--- config.mk ---
export PLATFORM = asap7
export DESIGN_NAME = bit_ser_add_ctrl_flat
export DESIGN_NICKNAME = d
export VERILOG_FILES = /design/src/rtl/bit_ser_pkg.sv /design/src/rtl/bit_ser_add_ctrl_if.sv /design/src/rtl/bit_serial_fa.sv /design/src/rtl/bit_ser_add_ctrl.sv /design/src/flat_wrapper.sv
export SDC_FILE = /design/constraint.sdc
export NUM_CORES = 1
export LEC_CHECK = 0
export ABC_AREA = 1
export ABC_CLOCK_PERIOD_IN_PS = 190
export BUFFER_PORTS_ARGS = -buffer_cell BUFx2_ASAP7_75t_R
export CAP_MARGIN = 10
export CORE_MARGIN = 1.5
export CORE_UTILIZATION = 58
export CORNER = BC
export DETAILED_ROUTE_END_ITERATION = 12
export GPL_ROUTABILITY_DRIVEN = 0
export PLACE_DENSITY = 0.78
export SKIP_CTS_REPAIR_TIMING = 1
export SYNTH_ARGS = -nofsm -noshare
export SYNTH_HDL_FRONTEND = slang
export SYNTH_SLANG_ARGS = --single-unit
export TNS_END_PERCENT = 1
--- constraint.sdc ---
# times in ps, capacitances in fF
create_clock -name clk -period 190 [get_ports clk]
set_input_delay 28.5 -clock clk [delete_from_list [all_inputs] [get_ports clk]]
set_output_delay 28.5 -clock clk [all_outputs]
set_load 1 [all_outputs]
--- src/rtl/bit_ser_pkg.sv ---
// Shared definitions for the bit-serial adder controller.
//   state_e       : controller FSM state encoding
//   DEFAULT_WIDTH : default operand/result width
//   maj3          : full-adder carry (majority of three)
package bit_ser_pkg;

  localparam int unsigned DEFAULT_WIDTH = 8;

  typedef enum logic [1:0] {
    ST_IDLE  = 2'd0,
    ST_SHIFT = 2'd1,
    ST_DONE  = 2'd2
  } state_e;

  function automatic logic maj3(input logic x, input logic y, input logic z);
    return (x & y) | (x & z) | (y & z);
  endfunction

endpackage

--- src/rtl/bit_ser_add_ctrl_if.sv ---
// Host-side bus of the bit-serial adder controller.
//   start/sub/a_in/b_in : request and operands (host -> controller)
//   busy/done/sum/cout  : status and registered result (controller -> host)
//   serial_result       : sum bit being produced this cycle
// Modports: master = host, slave = controller.
interface bit_ser_add_ctrl_if
  import bit_ser_pkg::*;
#(
  parameter int unsigned WIDTH = DEFAULT_WIDTH
);

  logic             start;
  logic             sub;
  logic [WIDTH-1:0] a_in;
  logic [WIDTH-1:0] b_in;
  logic             busy;
  logic             done;
  logic [WIDTH-1:0] sum;
  logic             cout;
  logic             serial_result;

  modport master (
    output start, sub, a_in, b_in,
    input  busy, done, sum, cout, serial_result
  );

  modport slave (
    input  start, sub, a_in, b_in,
    output busy, done, sum, cout, serial_result
  );

endinterface

--- src/rtl/bit_serial_fa.sv ---
// Single full-adder cell with a carry flop.
//   clk, clr_n : clock, async active-low clear of the carry
//   load       : synchronous load of load_val into the carry (has priority)
//   en         : advance the carry to this bit's carry-out
//   a, b       : operand bits
//   s          : combinational sum bit
//   carry_q    : registered carry
module bit_serial_fa
  import bit_ser_pkg::*;
(
  input  logic clk,
  input  logic clr_n,
  input  logic load,
  input  logic load_val,
  input  logic en,
  input  logic a,
  input  logic b,
  output logic s,
  output logic carry_q
);

  assign s = a ^ b ^ carry_q;

  always_ff @(posedge clk or negedge clr_n) begin
    if (!clr_n) begin
      carry_q <= 1'b0;
    end else if (load) begin
      carry_q <= load_val;
    end else if (en) begin
      carry_q <= maj3(a, b, carry_q);
    end
  end

endmodule

--- src/rtl/bit_ser_add_ctrl.sv ---
// Bit-serial add/subtract controller. Captures two parallel operands on start,
// feeds them LSB-first through one full-adder cell, reassembles the sum and
// pulses done for one cycle.
//   clk, clr_n : clock, async active-low reset
//   bus        : host bus (slave side), see bit_ser_add_ctrl_if
// Subtraction is A + ~B + 1: B is inverted at capture and the carry preset to 1.
module bit_ser_add_ctrl
  import bit_ser_pkg::*;
#(
  parameter int unsigned WIDTH = DEFAULT_WIDTH
) (
  input  logic                clk,
  input  logic                clr_n,
  bit_ser_add_ctrl_if.slave   bus
);

  localparam int unsigned     CntW    = $clog2(WIDTH + 1);
  localparam logic [CntW-1:0] LastCnt = CntW'(WIDTH - 1);

  state_e            state_q;
  logic [WIDTH-1:0]  sh_a_q;
  logic [WIDTH-1:0]  sh_b_q;
  logic [WIDTH-1:0]  sum_sh_q;
  logic [WIDTH-1:0]  sum_q;
  logic [CntW-1:0]   cnt_q;
  logic              busy_q;
  logic              done_q;
  logic              cout_q;

  logic              fa_load;
  logic              fa_en;
  logic              fa_s;
  logic              carry_q;

  assign fa_load = (state_q == ST_IDLE) && bus.start;
  assign fa_en   = (state_q == ST_SHIFT);

  bit_serial_fa u_fa (
    .clk      (clk),
    .clr_n    (clr_n),
    .load     (fa_load),
    .load_val (bus.sub),
    .en       (fa_en),
    .a        (sh_a_q[0]),
    .b        (sh_b_q[0]),
    .s        (fa_s),
    .carry_q  (carry_q)
  );

  always_ff @(posedge clk or negedge clr_n) begin
    if (!clr_n) begin
      state_q  <= ST_IDLE;
      sh_a_q   <= '0;
      sh_b_q   <= '0;
      sum_sh_q <= '0;
      sum_q    <= '0;
      cnt_q    <= '0;
      busy_q   <= 1'b0;
      done_q   <= 1'b0;
      cout_q   <= 1'b0;
    end else begin
      unique case (state_q)
        ST_IDLE: begin
          if (bus.start) begin
            sh_a_q  <= bus.a_in;
            sh_b_q  <= bus.sub ? ~bus.b_in : bus.b_in;
            cnt_q   <= '0;
            busy_q  <= 1'b1;
            state_q <= ST_SHIFT;
          end
        end
        ST_SHIFT: begin
          sh_a_q   <= {1'b0, sh_a_q[WIDTH-1:1]};
          sh_b_q   <= {1'b0, sh_b_q[WIDTH-1:1]};
          sum_sh_q <= {fa_s, sum_sh_q[WIDTH-1:1]};
          cnt_q    <= cnt_q + CntW'(1);
          if (cnt_q == LastCnt) begin
            // Final bit: publish the word including this cycle's sum bit.
            sum_q   <= {fa_s, sum_sh_q[WIDTH-1:1]};
            cout_q  <= maj3(sh_a_q[0], sh_b_q[0], carry_q);
            done_q  <= 1'b1;
            state_q <= ST_DONE;
          end
        end
        ST_DONE: begin
          done_q  <= 1'b0;
          busy_q  <= 1'b0;
          state_q <= ST_IDLE;
        end
        default: begin
          done_q  <= 1'b0;
          busy_q  <= 1'b0;
          state_q <= ST_IDLE;
        end
      endcase
    end
  end

  assign bus.busy          = busy_q;
  assign bus.done          = done_q;
  assign bus.sum           = sum_q;
  assign bus.cout          = cout_q;
  assign bus.serial_result = (state_q == ST_SHIFT) & fa_s;

endmodule

--- src/flat_wrapper.sv ---
// flat-port wrapper written by rule: the top's interface ports become plain ports
module bit_ser_add_ctrl_flat import bit_ser_pkg::*;
#(
  parameter int unsigned WIDTH = DEFAULT_WIDTH
)
  (clk, clr_n, bus_start, bus_sub, bus_a_in, bus_b_in, bus_busy, bus_done, bus_sum, bus_cout, bus_serial_result);
  bit_ser_add_ctrl_if #(.WIDTH(WIDTH)) bus_i ();
  input  logic clk;
  input  logic clr_n;
  input wire logic [$bits(bus_i.start)-1:0] bus_start;
  input wire logic [$bits(bus_i.sub)-1:0] bus_sub;
  input wire logic [$bits(bus_i.a_in)-1:0] bus_a_in;
  input wire logic [$bits(bus_i.b_in)-1:0] bus_b_in;
  output wire logic [$bits(bus_i.busy)-1:0] bus_busy;
  output wire logic [$bits(bus_i.done)-1:0] bus_done;
  output wire logic [$bits(bus_i.sum)-1:0] bus_sum;
  output wire logic [$bits(bus_i.cout)-1:0] bus_cout;
  output wire logic [$bits(bus_i.serial_result)-1:0] bus_serial_result;
  assign bus_i.start = bus_start;
  assign bus_i.sub = bus_sub;
  assign bus_i.a_in = bus_a_in;
  assign bus_i.b_in = bus_b_in;
  assign bus_busy = bus_i.busy;
  assign bus_done = bus_i.done;
  assign bus_sum = bus_i.sum;
  assign bus_cout = bus_i.cout;
  assign bus_serial_result = bus_i.serial_result;
  bit_ser_add_ctrl #(.WIDTH(WIDTH)) u_core (.clk(clk), .clr_n(clr_n), .bus(bus_i));
endmodule
==> results of run 1 <==
flip-flops by register name, indices dropped and copies added (netlist names):
signal / cells
u_core.u_fa.carry_q: 1
u_core.sum_sh_q: 7
u_core.bus.done: 1
u_core.sh_a_q: 8
u_core.bus.busy: 1
u_core.bus.sum: 8
u_core.cnt_q: 4
u_core.bus.cout: 1
u_core.state_q: 2
u_core.sh_b_q: 8
kinds of logic (layout without fill, tap and decap cells):
logic type	count (synthesis)	in the layout	share of synthesized area, %
adders and majority gates	1	1	0.595
DFF	41	41	45.3
AOI/OAI and AO/OA	35	35	11.2
buffers and inverters	54	101	9.19
xor gates and xnor gates	9	9	4.21
other	1	41	0.128
and+or+nand+nor	97	97	29.3
cells in the mapped netlist (all sizes together):
master	instances	area share [%]
NOR2	20	5.4
BUF	9	3.3
NAND2	60	16
TIEHI	1	0.13
AO21	10	2.6
AOI21	3	1.0
AO22	3	1.1
INV	45	5.9
DFFASRHQN	41	45
NAND3	16	7.5
AND3	1	0.26
OAI21	19	6.5
FA	1	0.60
XOR2	9	4.2
power by group through the flow:
stage | logic [mW] | registers [mW] | clock network, mW
floorplan | 0.782 | 0.598 | 0
global placement | 0.879 | 0.603 | 0
detailed placement | 0.885 | 0.605 | 0
CTS | 0.888 | 0.596 | 0.167
global route | 0.987 | 0.605 | 0.177
finish | 0.936 | 0.597 | 0.166
per-stage QoR:
step           util, %  TNS [ps]  power, mW  worst slack, ps
6_report          71.0     -8.76       1.70            -8.76
5_1_grt           71.0     -16.2       1.77            -16.2
4_1_cts           69.3     -16.9       1.65            -16.9
3_5_place_dp      68.3         0       1.49             22.3
3_3_place_gp      68.3         0       1.48             25.0
2_1_floorplan        -         0       1.38             34.5
worst min path at each step:
| stage | end | slack [ps] | cells past startpoint |
|---|---|---|---|
| finish | u_core.sh_b_q[5] | 8 | 1 |
| global route | u_core.sh_a_q[7] | 9 | 3 |
| CTS | u_core.sh_a_q[7] | -2 | 2 |
| detailed placement | u_core.bus.done | 39 | 1 |
| global placement | u_core.bus.done | 39 | 1 |
| floorplan | u_core.bus.busy | 12 | 0 |
layout by cell type (no fill, tap or decap):
master / n
DFFASRHQNx1: 41
NOR2x1: 17
XOR2x2: 9
NOR2x2: 3
TIEHIx1: 41
AO21x1: 10
NAND2x1: 55
BUFx8: 1
OAI21x1: 19
AO22x1: 3
INVx1: 38
NAND3x1: 16
BUFx6f: 3
BUFx3: 8
AOI21x1: 3
FAx1: 1
BUFx2: 44
AND3x1: 1
INVx2: 7
NAND2x2: 5
area by class of cell:
type | instances | area [um^2] | area share, %
repair buffers | 49 | 3.91 | 9.49
multi-input cells | 142 | 15.6 | 37.9
well taps | 56 | 1.63 | 3.97
tie cells | 41 | 1.79 | 4.36
flip-flops and latches | 41 | 15.5 | 37.8
inverters | 45 | 2.07 | 5.03
clock buffers | 7 | 0.612 | 1.49
layer usage:
layer | vias to the layer above | wire length, um | GRT usage, %
M4 | 18 | 39 | 2.44
M2 | 1156 | 200 | 13.0
M5 | 0 | 16 | 2.04
M6 | 0 | 0 | 0
M7 | - | 0 | 0
M1 | 843 | - | -
M3 | 94 | 259 | 11.6
==> flow_summary.json, run 1 <==
{
  "max_clock_freq_mhz": 5030,
  "die_x_um": 10.7,
  "die-area_um2": 114,
  "final-setup-viol-count": 1,
  "yosys_warnings": 1,
  "htreeDepth": 2,
  "grt_overflow": 0,
  "cp_top_family": "flip-flops",
  "dp_cells": 363,
  "r2r_end": "u_core.sh_b_q[4]",
  "finalNonFillerCells": 381,
  "power.density_nw_per_um2": 41300,
  "cts_buffer_depth": 2,
  "intPower_mw": 0.960,
  "antennaDiodeCount": 0,
  "syn2layout_area_growth_pct": 20.1,
  "vias": 2111,
  "min_path_type": "in -> async",
  "hold_slack_ps": 8.32,
  "required_ps": 162,
  "core_area_um2": 58.0,
  "skew_ps": 3.38,
  "final_max_slew_viol_count": 0,
  "ir_worst_vdd_mv": 10.1,
  "maxCapViolCount": 0,
  "path_common_cell": "BUFx3",
  "start_kind": "register",
  "clk_latency_ps": 38,
  "grt_max_degree": 42,
  "clkSinkCount": 41,
  "critPathLaunch": "u_core.sh_a_q[0]",
  "cts-buffers-inserted": 5,
  "dp_hpwl_um": 377,
  "io_buffer_count": 31,
  "start_util_pct": 59.1,
  "slew_headroom_pct": 54.2,
  "critPathKind": "reg -> out",
  "viasPerCell": 5.54,
  "num_io_pins": 32,
  "fin_ws_ps": -8.76,
  "drtIter0Drc": 43,
  "fill_cells": 305,
  "switching_share_pct": 43.5,
  "violations": "setup timing",
  "finalCritPeriodShare_pct": 105,
  "r2r_cells": 5,
  "placed_cell_area_um2": 39.6,
  "path_cells": "INVx2 -> FAx1 -> BUFx3 -> NOR2x2 -> BUFx3",
  "pwr-share-seq_pct": 35.2,
  "dr.pass1.iters": 2,
  "cp_max_fo": 2,
  "cp-endpoint": "bus_serial_result",
  "cts_tree": "built",
  "grt_pass1_vias": 2014,
  "drc_errors": 0,
  "synth_cells": 238,
  "worstSetupEndpointType": "output pin",
  "worst_pin_slew_ps": 147,
  "crit_arrival_ps": 170,
  "rows": 28,
  "p_leak_nw": 19.6,
  "final_area_um2": 41.2,
  "seq_area_frac_synth_pct": 45.3,
  "synth_cell_types": 20,
  "regToRegSetupSlack_ps": 16,
  "combPwrFrac_pct": 55.1,
  "worst-path-buf-inv": 3,
  "min_period_ps": 199,
  "outcome": "finished, violations left",
  "nets": 346,
  "syn_avg_cell_area_um2": 0.144,
  "rsz0062_at_grt": "yes",
  "timing_hold_violations_final": 0,
  "critPathSlowestCell": "DFFASRHQNx1",
  "wirelength_um": 516,
  "syn_area_um2": 34.3,
  "synth-seq-cells": 41,
  "drive_gt1_share_pct": 24.6,
  "drtAntennaViolNets": 0,
  "slowest_delay_ps": 46,
  "die_y_um": 10.7,
  "grt_pass1_wl_um": 876,
  "wl_per_cell_um": 1.35,
  "path_depth": 5,
  "reg2reg_from": "u_core.state_q[0]",
  "p_sw_mw": 0.739,
  "power.share.clock_pct": 9.8,
  "grt_util_all_layers_pct": 5.93,
  "cts_root_buf": "BUFx2",
  "clkTransAtPathRegs_ps": 25
}
Power figures use the tool's default switching activity.
==> run 2, diff against run 1 <==
--- a/config.mk
+++ b/config.mk
@@ -5,12 +5,11 @@
 export SDC_FILE = /design/constraint.sdc
 export NUM_CORES = 1
 export LEC_CHECK = 0
-export ABC_AREA = 1
 export ABC_CLOCK_PERIOD_IN_PS = 190
 export BUFFER_PORTS_ARGS = -buffer_cell BUFx2_ASAP7_75t_R
 export CAP_MARGIN = 10
 export CORE_MARGIN = 1.5
-export CORE_UTILIZATION = 58
+export CORE_UTILIZATION = 57
 export CORNER = BC
 export DETAILED_ROUTE_END_ITERATION = 12
 export GPL_ROUTABILITY_DRIVEN = 0
==> run 2 against run 1 <==
Compared with the run above: worst setup slack got worse by 8.5 ps; combinational power fell by 13%; largest power group unchanged; sequential share of layout area rose by 5.9 points; wire length fell by 5.8%; final cell count fell by 16%; clock power fell by 7%; synthesized area fell by 14%; register-to-register slack got worse by 4 ps; count of clock-buffer cells in the layout rose by 1; fmax fell by 4.1%; the flow still finishes with violations (setup timing); critical endpoint unchanged.
==> flow_summary.json, run 2 <==
{
  "pwr-share-seq_pct": 40.0,
  "nets": 288,
  "synth_cell_types": 26,
  "finalCritPeriodShare_pct": 109,
  "maxCapViolCount": 0,
  "drive_gt1_share_pct": 35.1,
  "slew_headroom_pct": 57.3,
  "required_ps": 162,
  "dr.pass1.iters": 4,
  "wl_per_cell_um": 1.52,
  "rows": 26,
  "yosys_warnings": 1,
  "synth_area_leaders": "DFFASRHQNx1 53%, AOI21x1 9.1%, INVx1 5.1%, XNOR2x2 4.4%, OA222x2 4.2%",
  "grt_max_degree": 42,
  "htreeDepth": 2,
  "dp_slack_ps": 8.49,
  "yosysTopAreaCell": "DFFASRHQNx1",
  "final_max_slew_viol_count": 0,
  "reg2reg_from": "u_core.state_q[1]",
  "seq_area_frac_synth_pct": 52.9,
  "outcome": "finished, violations left",
  "use_m3_pct": 12.0,
  "p_sw_mw": 0.595,
  "wl_m3_um": 237,
  "drtIter0Drc": 49,
  "viasPerCell": 6.14,
  "worstSetupEndpointType": "output pin",
  "regToRegSetupSlack_ps": 12,
  "ir_worst_vdd_mv": 7.78,
  "critPathKind": "reg -> out",
  "synth_cells": 187,
  "violations": "setup timing",
  "max_clock_freq_mhz": 4820,
  "grt_util_all_layers_pct": 6.12,
  "ys_async_sr_fraction_pct": 100,
  "fill_cells": 281,
  "grt_pass1_wl_um": 813,
  "m4_usage_pct": 2.60,
  "syn2layout_area_growth_pct": 21.2,
  "combPwrFrac_pct": 50.5,
  "crit_arrival_ps": 179,
  "wl_m2_um": 165,
  "core_area_um2": 50.0,
  "p_leak_nw": 16.1,
  "vias": 1964,
  "clk_latency_ps": 39,
  "fin_ws_ps": -17.3,
  "syn_area_um2": 29.4,
  "min_period_ps": 207,
  "cts-buffers-inserted": 5,
  "fin_util_pct": 71.1,
  "drtAntennaViolNets": 0,
  "seq_area_um2": 15.5,
  "grt_busiest_layer": "M2",
  "gr-usage-m2_pct": 13.2,
  "p_total_mw": 1.62,
  "io_buffer_count": 31,
  "syn_avg_cell_area_um2": 0.157,
  "skew_ps": 3.57,
  "switching_share_pct": 36.7,
  "dp_hpwl_um": 372,
  "drc_errors": 0,
  "clkSinkCount": 41,
  "rsz0062_at_grt": "yes",
  "cts_tree": "built",
  "timing_hold_violations_final": 0,
  "die_y_um": 10.2,
  "power.share.clock_pct": 9.5,
  "final_cell_mix": "41 x DFFASRHQNx1, 41 x TIEHIx1, 39 x BUFx2",
  "wirelength_um": 486,
  "grt_pass1_vias": 1833,
  "cts_buffer_depth": 2,
  "antennaDiodeCount": 0,
  "start_util_pct": 58.7,
  "cts_root_buf": "BUFx2",
  "clkTransAtPathRegs_ps": 25,
  "intPower_mw": 1.02,
  "die_x_um": 10.2,
  "power.density_nw_per_um2": 45500,
  "cp_max_fo": 3,
  "wl_m4_um": 64,
  "netlist_top_cells_count": "41 x DFFASRHQNx1, 34 x INVx1, 23 x AOI21x1",
  "die-area_um2": 104,
  "final-setup-viol-count": 1,
  "num_io_pins": 32,
  "min_path_type": "in -> async",
  "critPathLaunch": "u_core.sh_b_q[0]",
  "synth_top_area_share_pct": 52.9,
  "synth.most_common_cell": "DFFASRHQNx1",
  "start_kind": "register",
  "multi_input_area_um2": 11.2,
  "grt_overflow": 0,
  "synth-seq-cells": 41,
  "synth_top_flop_cell": "DFFASRHQNx1",
  "worst_pin_slew_ps": 137
}
run 2: cell types whose count changed after synthesis, moves of 10 or more:
cell     delta
AOI21x1    +20
OR3x1      +10
NOR2x1     -16
NAND2x1    -54
NAND3x1    -16
OAI21x1    -18
AND2x2     +11
run 2: worst paths after layout:
path,cells after the start,to
worst max-delay path,5,bus_serial_result
worst min-delay path,1,u_core.bus.sum[6]
worst max register to register,4,u_core.cnt_q[3]
worst min register to register,1,u_core.sh_b_q[7]
max in group asynchronous,1,u_core.sh_a_q[7]
min in group clk,3,u_core.sh_b_q[7]
run 2: cell type report:
| type | instances | area share (%) |
|---|---|---|
| flip-flops and latches | 41 | 43.7 |
| multi-input cells | 99 | 31.4 |
| repair buffers | 43 | 9.30 |
| tie cells | 41 | 5.04 |
| inverters | 36 | 4.67 |
| well taps | 52 | 4.26 |
| clock buffers | 8 | 1.64 |
run 2: critical path, cell delays in order (launching register included):
cell and delay [ps]:
DFFASRHQNx1 47, INVx1 13, FAx1 39, BUFx3 19
NOR2x1 8, BUFx3 14
run 2: layer usage:
metal / part of all wire (%) / up-vias
M1: - / 737
M3: 49 / 144
M6: 0 / 0
M2: 34 / 1059
M4: 13 / 24
M5: 3.9 / 0
M7: 0 / -
run 2: per-stage QoR:
| step | area (um^2) | std cells | hold slack [ps] | TNS (ps) |
|---|---|---|---|---|
| CTS | 35.1 | 315 | -1.23 | -36.4 |
| global route | 35.6 | 320 | 6.58 | -23.7 |
| finish | 35.6 | 320 | 5.29 | -17.3 |
| detailed placement | 34.5 | 307 | 38.8 | 0 |
| global placement | 34.5 | 307 | 38.6 | 0 |
| floorplan | 31.1 | 227 | 11.6 | 0 |
run 2: cells by family after synthesis:
group / synth area share [%]
flip-flops: 52.9
AND/OR/NAND/NOR: 10.8
adder cells (fa/ha/maj): 0.695
XOR/XNOR: 4.37
buffers and inverters: 9.14
AO/OA/AOI/OAI: 21.9
other: 0.149
run 2: power by group through the flow:
stage	clock (mW)	combinational [mW]	sequential (mW)
floorplan	0	0.654	0.640
global placement	0	0.764	0.656
detailed placement	0	0.769	0.657
CTS	0.154	0.771	0.646
global route	0.164	0.859	0.657
finish	0.154	0.818	0.648
==> run 3, diff against run 2 <==
--- a/config.mk
+++ b/config.mk
@@ -11,9 +11,11 @@
 export CORE_MARGIN = 1.5
 export CORE_UTILIZATION = 57
 export CORNER = BC
+export CTS_CLUSTER_DIAMETER = 15
 export DETAILED_ROUTE_END_ITERATION = 12
 export GPL_ROUTABILITY_DRIVEN = 0
 export PLACE_DENSITY = 0.78
+export SETUP_SLACK_MARGIN = 50.0
 export SKIP_CTS_REPAIR_TIMING = 1
 export SYNTH_ARGS = -nofsm -noshare
 export SYNTH_HDL_FRONTEND = slang
==> run 3 against run 2 <==
Compared with the run above: the flow still finishes with violations (setup timing); global-route usage hardly changed; worst setup slack better by 4.6 ps; sequential cell count did not move; largest cell class unchanged.
==> flow_summary.json, run 3 (synthesized netlist as in run 2, its figures left out) <==
{
  "grt_max_degree": 42,
  "vias": 2003,
  "max_clock_freq_mhz": 4930,
  "path_common_cell": "BUFx6f",
  "finalCritPeriodShare_pct": 107,
  "maxCapViolCount": 0,
  "nets": 288,
  "slew_headroom_pct": 58.4,
  "grt_pass1_wl_um": 808,
  "outcome": "finished, violations left",
  "wl_m4_um": 59,
  "rsz0062_at_grt": "yes",
  "min_path_type": "in -> async",
  "antennaDiodeCount": 0,
  "final-setup-viol-count": 1,
  "required_ps": 162,
  "r2r_cells": 4,
  "rows": 26,
  "cts_root_buf": "BUFx2",
  "hold_slack_ps": 6.91,
  "critPathSlowestCell": "DFFASRHQNx1",
  "viasPerCell": 6.26,
  "wl_m2_um": 180,
  "power.density_nw_per_um2": 46400,
  "fin_ws_ps": -12.7,
  "final_cell_mix": "41 x DFFASRHQNx1, 41 x TIEHIx1, 31 x INVx1",
  "violations": "setup timing",
  "clkTransAtPathRegs_ps": 30,
  "crit_arrival_ps": 174,
  "drtIter0Drc": 51,
  "wl_per_cell_um": 1.59,
  "drc_errors": 0,
  "die-area_um2": 104,
  "dp_slack_ps": 9.55,
  "wl_m3_um": 249,
  "skew_ps": 3.06,
  "final_max_slew_viol_count": 0,
  "grt_overflow": 0,
  "cts_tree": "built",
  "min_period_ps": 203,
  "cp_max_fo": 16,
  "clkSinkCount": 41,
  "die_y_um": 10.2,
  "io_buffer_count": 31,
  "start_kind": "register",
  "ir_worst_vdd_mv": 11.4,
  "grt_util_all_layers_pct": 6.15,
  "num_io_pins": 32,
  "cts_buffer_depth": 2,
  "syn2layout_area_growth_pct": 23.9,
  "cts-buffers-inserted": 5,
  "grt_pass1_vias": 1765,
  "p_leak_nw": 17.6,
  "start_util_pct": 58.7,
  "htreeDepth": 2,
  "worst_pin_slew_ps": 133,
  "path_cells": "BUFx6f -> NAND2x1 -> BUFx6f -> NOR2x1 -> BUFx3",
  "slowest_delay_ps": 51,
  "dr.pass1.iters": 4,
  "die_x_um": 10.2,
  "worstSetupEndpointType": "output pin",
  "regToRegSetupSlack_ps": 7,
  "clk_latency_ps": 39,
  "drtAntennaViolNets": 0,
  "reg2reg_from": "u_core.cnt_q[2]",
  "timing_hold_violations_final": 0,
  "dp_hpwl_um": 366,
  "critPathKind": "reg -> out",
  "p_total_mw": 1.69,
  "drive_gt1_share_pct": 36.9,
  "r2r_end": "u_core.bus.done",
  "core_area_um2": 50.0,
  "wirelength_um": 509
}
## run 3: power breakdown
| group | internal, mW | total [mW] | switching (mW) |
|---|---|---|---|
| clock | 0.0660 | 0.178 | 0.112 |
| sequential | 0.533 | 0.647 | 0.115 |
| combinational | 0.469 | 0.861 | 0.392 |
| total | 1.07 | 1.69 | 0.619 |
## run 3: worst max path at each step
stage	from	to	depth (start not counted)
after floorplan	u_core.sh_a_q[0]	u_core.sum_sh_q[7]	4
after global placement	u_core.sh_a_q[0]	bus_serial_result	4
after detailed placement	u_core.sh_a_q[0]	bus_serial_result	4
after CTS	u_core.sh_a_q[0]	bus_serial_result	4
after global routing	u_core.sh_a_q[0]	bus_serial_result	4
final	u_core.state_q[1]	bus_serial_result	5
## run 3: through the flow
stage	setup TNS, ps	std cells	utilization [%]	cell area, um^2
after global routing	-19.1	320	72.7	36.4
after detailed placement	0	307	69.0	34.5
after CTS	-38.1	315	70.4	35.2
final	-12.7	320	72.7	36.4
after global placement	0	307	69.0	34.5
after floorplan	0	227	-	31.1
## run 3: critical path: cells and delay by family, from the launching register on
family / cells / cell delay (ps)
AND/OR/NAND/NOR: 2 / 23
buffers and inverters: 3 / 57
flip-flops: 1 / 51
## run 3: final cells by class
| cell class | count | area [um^2] |
|---|---|---|
| flip-flops and latches | 41 | 15.5 |
| fillers | 246 | 13.7 |
| multi-input cells | 99 | 11.6 |
| repair buffers | 43 | 3.54 |
| tie cells | 41 | 1.79 |
| inverters | 36 | 1.71 |
| well taps | 52 | 1.52 |
| clock buffers | 6 | 0.539 |
| clock inverters | 2 | 0.160 |
## run 3: metal layers
layer  track usage (%)  part of all wire [%]
M7                   0                     0
M6                   0                     0
M5                2.12                   3.7
M4                2.40                    12
M3                11.9                    49
M2                13.8                    35
